[config.mk]
export PLATFORM = asap7
export DESIGN_NAME = usb_cmd_parser
export DESIGN_NICKNAME = d
export VERILOG_FILES = /design/src/rtl/usb_cmd_pkg.sv /design/src/rtl/cmd_payload_buf.sv /design/src/rtl/usb_cmd_parser.sv
export SDC_FILE = /design/constraint.sdc
export NUM_CORES = 1
export LEC_CHECK = 0
export ABC_AREA = 1
export BUFFER_PORTS_ARGS = -buffer_cell BUFx2_ASAP7_75t_R
export CAP_MARGIN = 20
export CORE_ASPECT_RATIO = 1.25
export CORE_UTILIZATION = 40
export CORNER = TC
export CTS_CLUSTER_DIAMETER = 20
export DETAILED_ROUTE_END_ITERATION = 12
export PLACE_DENSITY_LB_ADDON = 0.2
export SYNTH_ARGS = -nofsm -noshare
export SYNTH_HDL_FRONTEND = slang
export SYNTH_SLANG_ARGS = --single-unit
[constraint.sdc]
# times in ps, capacitances in fF
create_clock -name CLOCK_50 -period 715 [get_ports CLOCK_50]
set_input_delay 35.75 -clock CLOCK_50 [delete_from_list [all_inputs] [get_ports CLOCK_50]]
set_output_delay 35.75 -clock CLOCK_50 [all_outputs]
set_load 0.5 [all_outputs]
[src/rtl/usb_cmd_pkg.sv]
// usb_cmd_pkg: shared parser state encoding, abort cause codes and default framing bytes
package usb_cmd_pkg;
  typedef enum logic [2:0] {
    HUNT        = 3'd0,
    GET_CMD     = 3'd1,
    GET_LEN     = 3'd2,
    GET_PAYLOAD = 3'd3,
    GET_CHK     = 3'd4
  } state_t;
  localparam logic [1:0] ERR_LEN     = 2'd1;
  localparam logic [1:0] ERR_CHK     = 2'd2;
  localparam logic [1:0] ERR_TIMEOUT = 2'd3;
  localparam logic [7:0] DEF_SYNC_BYTE = 8'hA5;
  localparam logic [7:0] DEF_OP_START  = 8'h02;
endpackage

[src/rtl/cmd_payload_buf.sv]
// cmd_payload_buf: DEPTHx8 payload store, synchronous write, asynchronous read
// Ports: clk; we/wr_addr/wr_data write port; rd_addr -> rd_data combinational read.
module cmd_payload_buf #(
  parameter int DEPTH = 16,
  parameter int AW = 4
) (
  input  logic          clk,
  input  logic          we,
  input  logic [AW-1:0] wr_addr,
  input  logic [7:0]    wr_data,
  input  logic [AW-1:0] rd_addr,
  output logic [7:0]    rd_data
);
  logic [7:0] mem [DEPTH];
  always_ff @(posedge clk)
    if (we) mem[wr_addr] <= wr_data;
  assign rd_data = mem[rd_addr];
endmodule

[src/rtl/usb_cmd_parser.sv]
// usb_cmd_parser: frames a SYNC/CMD/LEN/payload[/CHK] byte stream into one-cycle command strobes
// Ports: CLOCK_50, reset (sync, active-high); rx_data/rx_valid byte strobe;
//   buf_rd_addr -> buf_rd_data payload read; cmd_valid/cmd_op/cmd_len accepted command;
//   start_tx pulse for OP_START; frame_err/err_code abort report; busy while a frame is open.
// Define USB_CMD_CHECKSUM_EN to expect and verify a trailing XOR checksum byte.
module usb_cmd_parser
  import usb_cmd_pkg::*;
#(
  parameter int MAX_PAYLOAD = 16,
  parameter logic [7:0] SYNC_BYTE = DEF_SYNC_BYTE,
  parameter logic [7:0] OP_START = DEF_OP_START,
  parameter int TIMEOUT_CYCLES = 5_000_000,
  localparam int AW = MAX_PAYLOAD > 1 ? $clog2(MAX_PAYLOAD) : 1
) (
  input  logic          CLOCK_50,
  input  logic          reset,
  input  logic [7:0]    rx_data,
  input  logic          rx_valid,
  input  logic [AW-1:0] buf_rd_addr,
  output logic [7:0]    buf_rd_data,
  output logic          cmd_valid,
  output logic [7:0]    cmd_op,
  output logic [7:0]    cmd_len,
  output logic          start_tx,
  output logic          frame_err,
  output logic [1:0]    err_code,
  output logic          busy
);
  localparam logic [7:0]  MAX_LEN  = 8'(MAX_PAYLOAD);
  localparam logic [31:0] TMO_LAST = 32'(TIMEOUT_CYCLES - 1);
  state_t state, nxt;
  logic [7:0] op, len, idx;
  logic [31:0] tmo;
  logic acc, abt, wr;
  logic [1:0] code;
`ifdef USB_CMD_CHECKSUM_EN
  logic [7:0] xsum;
`endif
  always_comb begin
    nxt = state;
    acc = 1'b0;
    abt = 1'b0;
    wr = 1'b0;
    code = ERR_LEN;
    if (rx_valid)
      case (state)
        HUNT: nxt = rx_data == SYNC_BYTE ? GET_CMD : HUNT;
        GET_CMD: nxt = GET_LEN;
        GET_LEN: begin
          abt = rx_data > MAX_LEN;
`ifdef USB_CMD_CHECKSUM_EN
          nxt = rx_data == 8'd0 ? GET_CHK : GET_PAYLOAD;
`else
          acc = rx_data == 8'd0;
          nxt = GET_PAYLOAD;
`endif
        end
        GET_PAYLOAD: begin
          wr = 1'b1;
`ifdef USB_CMD_CHECKSUM_EN
          nxt = idx + 8'd1 == len ? GET_CHK : GET_PAYLOAD;
`else
          acc = idx + 8'd1 == len;
`endif
        end
`ifdef USB_CMD_CHECKSUM_EN
        GET_CHK: begin
          acc = rx_data == xsum;
          abt = !acc;
          code = ERR_CHK;
        end
`endif
        default: nxt = HUNT;
      endcase
    else if (state != HUNT && tmo == TMO_LAST) begin
      abt = 1'b1;
      code = ERR_TIMEOUT;
    end
    if (acc || abt) nxt = HUNT;
  end
  always_ff @(posedge CLOCK_50) begin
    cmd_valid <= 1'b0;
    start_tx <= 1'b0;
    frame_err <= 1'b0;
    if (reset) begin
      state <= HUNT;
      tmo <= '0;
      op <= '0;
      len <= '0;
      idx <= '0;
      cmd_op <= '0;
      cmd_len <= '0;
      err_code <= '0;
    end else begin
      state <= nxt;
      tmo <= rx_valid || state == HUNT ? '0 : tmo + 32'd1;
      if (rx_valid && state == GET_CMD) op <= rx_data;
      if (rx_valid && state == GET_LEN) begin
        len <= rx_data;
        idx <= '0;
      end
      if (wr) idx <= idx + 8'd1;
      cmd_valid <= acc;
      frame_err <= abt;
      start_tx <= acc && op == OP_START;
      if (acc) begin
        cmd_op <= op;
        cmd_len <= state == GET_LEN ? rx_data : len;
      end
      if (abt) err_code <= code;
    end
  end
`ifdef USB_CMD_CHECKSUM_EN
  always_ff @(posedge CLOCK_50)
    if (reset || state == HUNT) xsum <= '0;
    else if (rx_valid) xsum <= xsum ^ rx_data;
`endif
  assign busy = state != HUNT;
  cmd_payload_buf #(.DEPTH(MAX_PAYLOAD), .AW(AW)) u_buf (
    .clk(CLOCK_50),
    .we(wr),
    .wr_addr(idx[AW-1:0]),
    .wr_data(rx_data),
    .rd_addr(buf_rd_addr),
    .rd_data(buf_rd_data)
  );
endmodule

# Word level (Yosys, flattened, before mapping)
# Memory sizes are Yosys's and may differ from the RTL's.
# Index checks and enable logic that the tools add are counted.
# W data, S select, Z words.
# word_totals
ram_bits	128
elab_cells	52
regBits	80
input_bits	15
out_inout_bits	30
memories	1
# mem_list
memory	depth	width	read_ports	rd_ports_with_merged_regs	wr	line_no	rtl
u_buf.mem	16	8	1	0	1	cmd_payload_buf.sv:14	logic [7:0] mem [DEPTH];
# classes
n_eq_ne	7
muxes	16
reduce_logical	13
bitwise_logic	1
n_addsub	2
magnitude_cmp	1
# ops
op	count
$add A32 B1 Y32 const B	1
$eq A32 B23 Y1 const B	1
$mux W8	3
$pmux W3 S4	1
$mux W1	9
$add A8 B1 Y8 const B	1
$eq A8 B2 Y1 const B	1
$eq A8 B8 Y1	1
$eq A8 B8 Y1 const B	1
$gt A8 B5 Y1 const B	1
$logic_not A8 Y1	1
$eq A3 B2 Y1 const B	2
$logic_and A1 B1 Y1	4
$mux W2	2
$reduce_or A2 Y1	2
$eq A3 B1 Y1 const B	1
$logic_not A3 Y1	1
$reduce_bool A3 Y1	1
$logic_or A1 B1 Y1	2
$pmux W1 S2	1
$reduce_and A2 Y1	1
$reduce_bool A2 Y1	1
$not A1 Y1	1

# Longest topological paths before layout
# logic_depth
ltp_word	6
mapped_depth	14
ltp_nobuf	12

# Hierarchy
# Synthesis repeated with hierarchy kept, for this count alone.
# unflattened
cells_unflattened	1210
area_unflattened_um2	157.654
# modules_own_cells
mod	n_inst	area_each_um2	seq_area_each_um2	cells_each
cmd_payload_buf	1	93.808	37.325	699
usb_cmd_parser	1	63.846	23.036	511

# Worst setup path before layout
# No wires, ideal clock.
# synth_timing
kind	flip-flop to flip-flop
from	register idx[3]
to	register cmd_len[4]
setup_time_ps	21.6
stages_incl_launch_ff	13
arrival_ps	331.7
t_required_ps	693.4
path_slack_ps	361.7
period_less_slack_ps	353.3
path_buffers	1
path_cell_list	DFFHQNx1 > NOR2x2 > NAND2x2 > INVx3 > NAND2x2 > NAND2x2 > XOR2x2 > NAND2x1 > NOR2x1 > AOI21x1 > BUFx6f > OAI21x1 > AOI21x1
# synth_via
elab_chain_cells	4
# synth_lines
element	line_no	rtl
start: declaration	usb_cmd_parser.sv:32	logic [7:0] op, len, idx;
start signal: assignment	usb_cmd_parser.sv:102	if (wr) idx <= idx + 8'd1;
$add A8 B1 Y8	usb_cmd_parser.sv:63	acc = idx + 8'd1 == len;
$eq A8 B8 Y1	usb_cmd_parser.sv:63	
$pmux W1 S2	usb_cmd_parser.sv:46	case (state)
$mux W1	usb_cmd_parser.sv:45	if (rx_valid)
end signal: assignment	usb_cmd_parser.sv:108	cmd_len <= state == GET_LEN ? rx_data : len;
end: declaration	usb_cmd_parser.sv:23	output logic [7:0] cmd_len,
# No other way between the ends.
# A chain may end at the register's enable or synchronous reset.

# Worst setup path in the final report
# layout_timing
from	input port buf_rd_addr[1]
to	output port buf_rd_data[7]
# layout_via
elab_chain_cells	1
# layout_lines
element	line_no	rtl
start: declaration	usb_cmd_parser.sv:19	input logic [AW-1:0] buf_rd_addr,
$mem_v2 Z16 W8	n/a	
end: declaration	usb_cmd_parser.sv:20	output logic [7:0] buf_rd_data,
# No other way between the ends.

==> results.sh <==
export IMPL_outcome="complete, no violations"
export IMPL_drv_cap=0
export IMPL_cts_resized=0
export IMPL_clockBufferDepth=3
export IMPL_min_period_over_period_pct=60.2
export IMPL_p_sw_share_pct=22.1
export IMPL_finalSetupTns_ps=0
export IMPL_hpwl_mm=1.94
export IMPL_cts_tree="done"
export IMPL_endpoint_kind="primary output"
export IMPL_ys_seq_elements=207
export IMPL_syn_area_sq_um=148
export IMPL_maxClockFrequency_mhz=2320
export IMPL_min_delay_path_class="input port to flop"
export IMPL_clock_latency_ps=82
export IMPL_path_clk_slew_ps=15
export IMPL_power_switching_uw=149
export IMPL_period_needed_ps=430
export IMPL_synth_compound_area_share_pct=26.9
export IMPL_syn_to_final_growth_pct=5.58
export IMPL_core_sq_um=365
export IMPL_drt_iter0_drc=173
export IMPL_num_antenna_cells=0
export IMPL_synth_comb_area_leader="compound AO/OA/AOI/OAI gates"
export IMPL_synth_top_area_share_pct=40.9
export IMPL_ys_types=29
export IMPL_crit_fanout=39
export IMPL_finalSetupViolations=0
export IMPL_dpl_cell_area_sq_um=150
export IMPL_power_frac_comb_pct=5.5
export IMPL_wl_mm=2.97
export IMPL_die_w_microns=19.2
export IMPL_ys_warn_count=1
export IMPL_die_h_microns=23.5
export IMPL_path_buf_inv=5
export IMPL_clock_sinks=207
export IMPL_max_stage_delay_ps=77
export IMPL_synth_simple_area_share_pct=24.0
export IMPL_grt_pass1_wl_mm=4.63
export IMPL_start_kind="input port"
export IMPL_grt_pass1_vias=8810
export IMPL_powerDensity_mw_per_mm2=4330
export IMPL_dr_pass1_iters=4
export IMPL_p_int_uw=525
export IMPL_crit_family="buffers and inverters"
export IMPL_post_drt_wl_per_cell_microns=2.22
export IMPL_grt_start_max_net_pins=59
export IMPL_slew_headroom_pct=41.4
export IMPL_p_leak_nw=140
export IMPL_worst_endpoint_required_ps=679
export IMPL_nNetsFinal=1184
export IMPL_synthCells=1188
export IMPL_vias=9521
export IMPL_io_buffers=44
export IMPL_gp_congestion=0.549
export IMPL_ys_flop_type="DFFHQNx1"
export IMPL_hold_viol=0
export IMPL_cts_buffers=14
export IMPL_rows=79
export IMPL_htree_levels=1
export IMPL_synthArstFlopShare_pct=0
export IMPL_syn_nets=1203
export IMPL_drtAntennaViolNets=0
export IMPL_p_seq_share_pct=51.1
export IMPL_grt_usage_pct=7.94
export IMPL_vdd_drop_max_mv=1.59
export IMPL_yosys_area_top_type="DFFHQNx1"
export IMPL_cts_root_buf="BUFx8"
export IMPL_yosys_area_share_adder_pct=0
export IMPL_vias_per_cell=7.13
export IMPL_final_max_slew_viol_count=0
export IMPL_final_area_sq_um=156
export IMPL_synthTopCellsByArea="DFFHQNx1 41%, AO21x1 14%, NOR2x1 11%, AOI21x1 5.8%, NAND2x1 4.3%"
export IMPL_worstPathCellList="BUFx2 > BUFx3 > INVx1 > BUFx3 > AO21x1 > AO21x1 > NAND2x1 > OA21x2 > AO32x1 > BUFx2"
export IMPL_yosysSeqAreaShare_pct=40.9
export IMPL_cp_data_arrival_time_ps=395
export IMPL_pin_count=45
export IMPL_worst_pin_slew_ps=187
export IMPL_synth_xor_area_share_pct=0.869
export IMPL_cp_slowest_cell="INVx1"
export IMPL_crit_type="input port to primary output"
export IMPL_avgSynthCellArea_sq_um=0.124
export IMPL_clock_power_share_pct=43.5
export IMPL_nFillCells=1801
export IMPL_drcViolationCount=0
export IMPL_drive_gt1_share_pct=14.9
export IMPL_start_util_pct=40.4
export IMPL_dieArea_sq_um=451
export IMPL_fin_skew_ps=6.98
export IMPL_rsz0062_at_grt="no"
export IMPL_grt_overflow=0
per-layer routing:
metal / global-route usage [%] / up-vias / wire [microns]
M1: - / 3902 / -
M2: 19.1 / 5315 / 1290
M3: 16.7 / 265 / 1490
M4: 1.37 / 39 / 153
M5: 1.23 / 0 / 42
M6: 0 / 0 / 0
M7: 0 / - / 0
cells in the final DEF (no fill, tap or decap), drive strengths merged:
cell type / n
BUF: 74
NAND2: 77
AND2: 29
NOR3: 1
OR5: 2
NAND3: 13
XOR2: 8
INV: 100
CKINVDC: 1
NOR2: 183
AND4: 10
OR2: 2
AO32: 10
OR4: 5
OR3: 28
OA211: 9
AND3: 28
AND5: 5
AO22: 2
OA21: 41
OAI21: 33
AO21: 236
AOI21: 73
DFFHQN: 207
power groups by stage:
stage	clock network [mW]	registers, mW	logic (mW)
final	0.293	0.345	0.0368
after global routing	0.308	0.343	0.0390
after detailed placement	0	0.355	0.0371
after CTS	0.298	0.345	0.0372
after global placement	0	0.355	0.0370
after floorplan	0	0.355	0.0308
per-stage QoR:
step           cells  hold WS [ps]  power [mW]  utilization (%)  worst slack [ps]
6_report        1335          7.51       0.675             42.7               285
5_1_grt         1335          7.24       0.690             42.7               266
4_1_cts         1334          5.62       0.680             42.7               284
3_5_place_dp    1309          57.2       0.393             41.0               224
3_3_place_gp    1308          57.2       0.392             40.9               231
2_1_floorplan   1188          46.9       0.386                -               362
cell families after synthesis:
kind of cell	count (synthesis)
xor gates and xnor gates	8
DFF	207
AOI/OAI and AO/OA	404
and+or+nand+nor	383
buffers and inverters	186
registers in the layout (all words and copies together), names as in the netlist, 8 cells and up:
register   count
cmd_len        8
cmd_op         8
idx            8
len            8
op             8
tmo           32
u_buf.mem    128
layout make-up:
type	count	area, sq um	share of cell area [%]
tap	158	4.61	2.95
multi-input combinational	795	76.4	49.0
sequential	207	60.4	38.7
timing repair buffer	52	4.13	2.65
clock buffer	22	5.69	3.65
clock inverter	2	0.394	0.252
inverter	99	4.37	2.81
worst reg2reg max path, stage by stage, from the launching register on:
cell	delay, ps
DFFHQNx1	72
INVx1	33
NAND2x1	27
NOR2x1	61
NAND2x1	32
NOR2x1	25
AND3x1	91
NOR2x1	38
AO21x1	27
synthesized netlist by cell type (8+ instances only):
library cell,instances
AND4x1,10
OA211x2,9
DFFHQNx1,207
NAND2x1,73
INVx1,98
AND3x1,28
OA21x2,41
XOR2x2,8
AO21x1,236
AND2x2,29
OR3x1,28
NOR2x1,179
AO32x1,10
AOI21x1,73
NAND3x1,13
BUFx2,82
OAI21x1,33
final timing paths:
path / startpoint / cells past startpoint / to / slack, ps
setup reg to reg: state[0] / 8 / u_buf.mem[0][0] / 300
hold / removal: reset / 2 / cmd_len[7] / 8
hold reg to reg: tmo[17] / 1 / tmo[17] / 57
setup / recovery: buf_rd_addr[1] / 10 / buf_rd_data[7] / 285
timing repair:
item,CTS,global route
setup buffers,0,0
hold buffers,1,0
hold endpoints to repair,2,0
(Power assumes the default switching activity.)
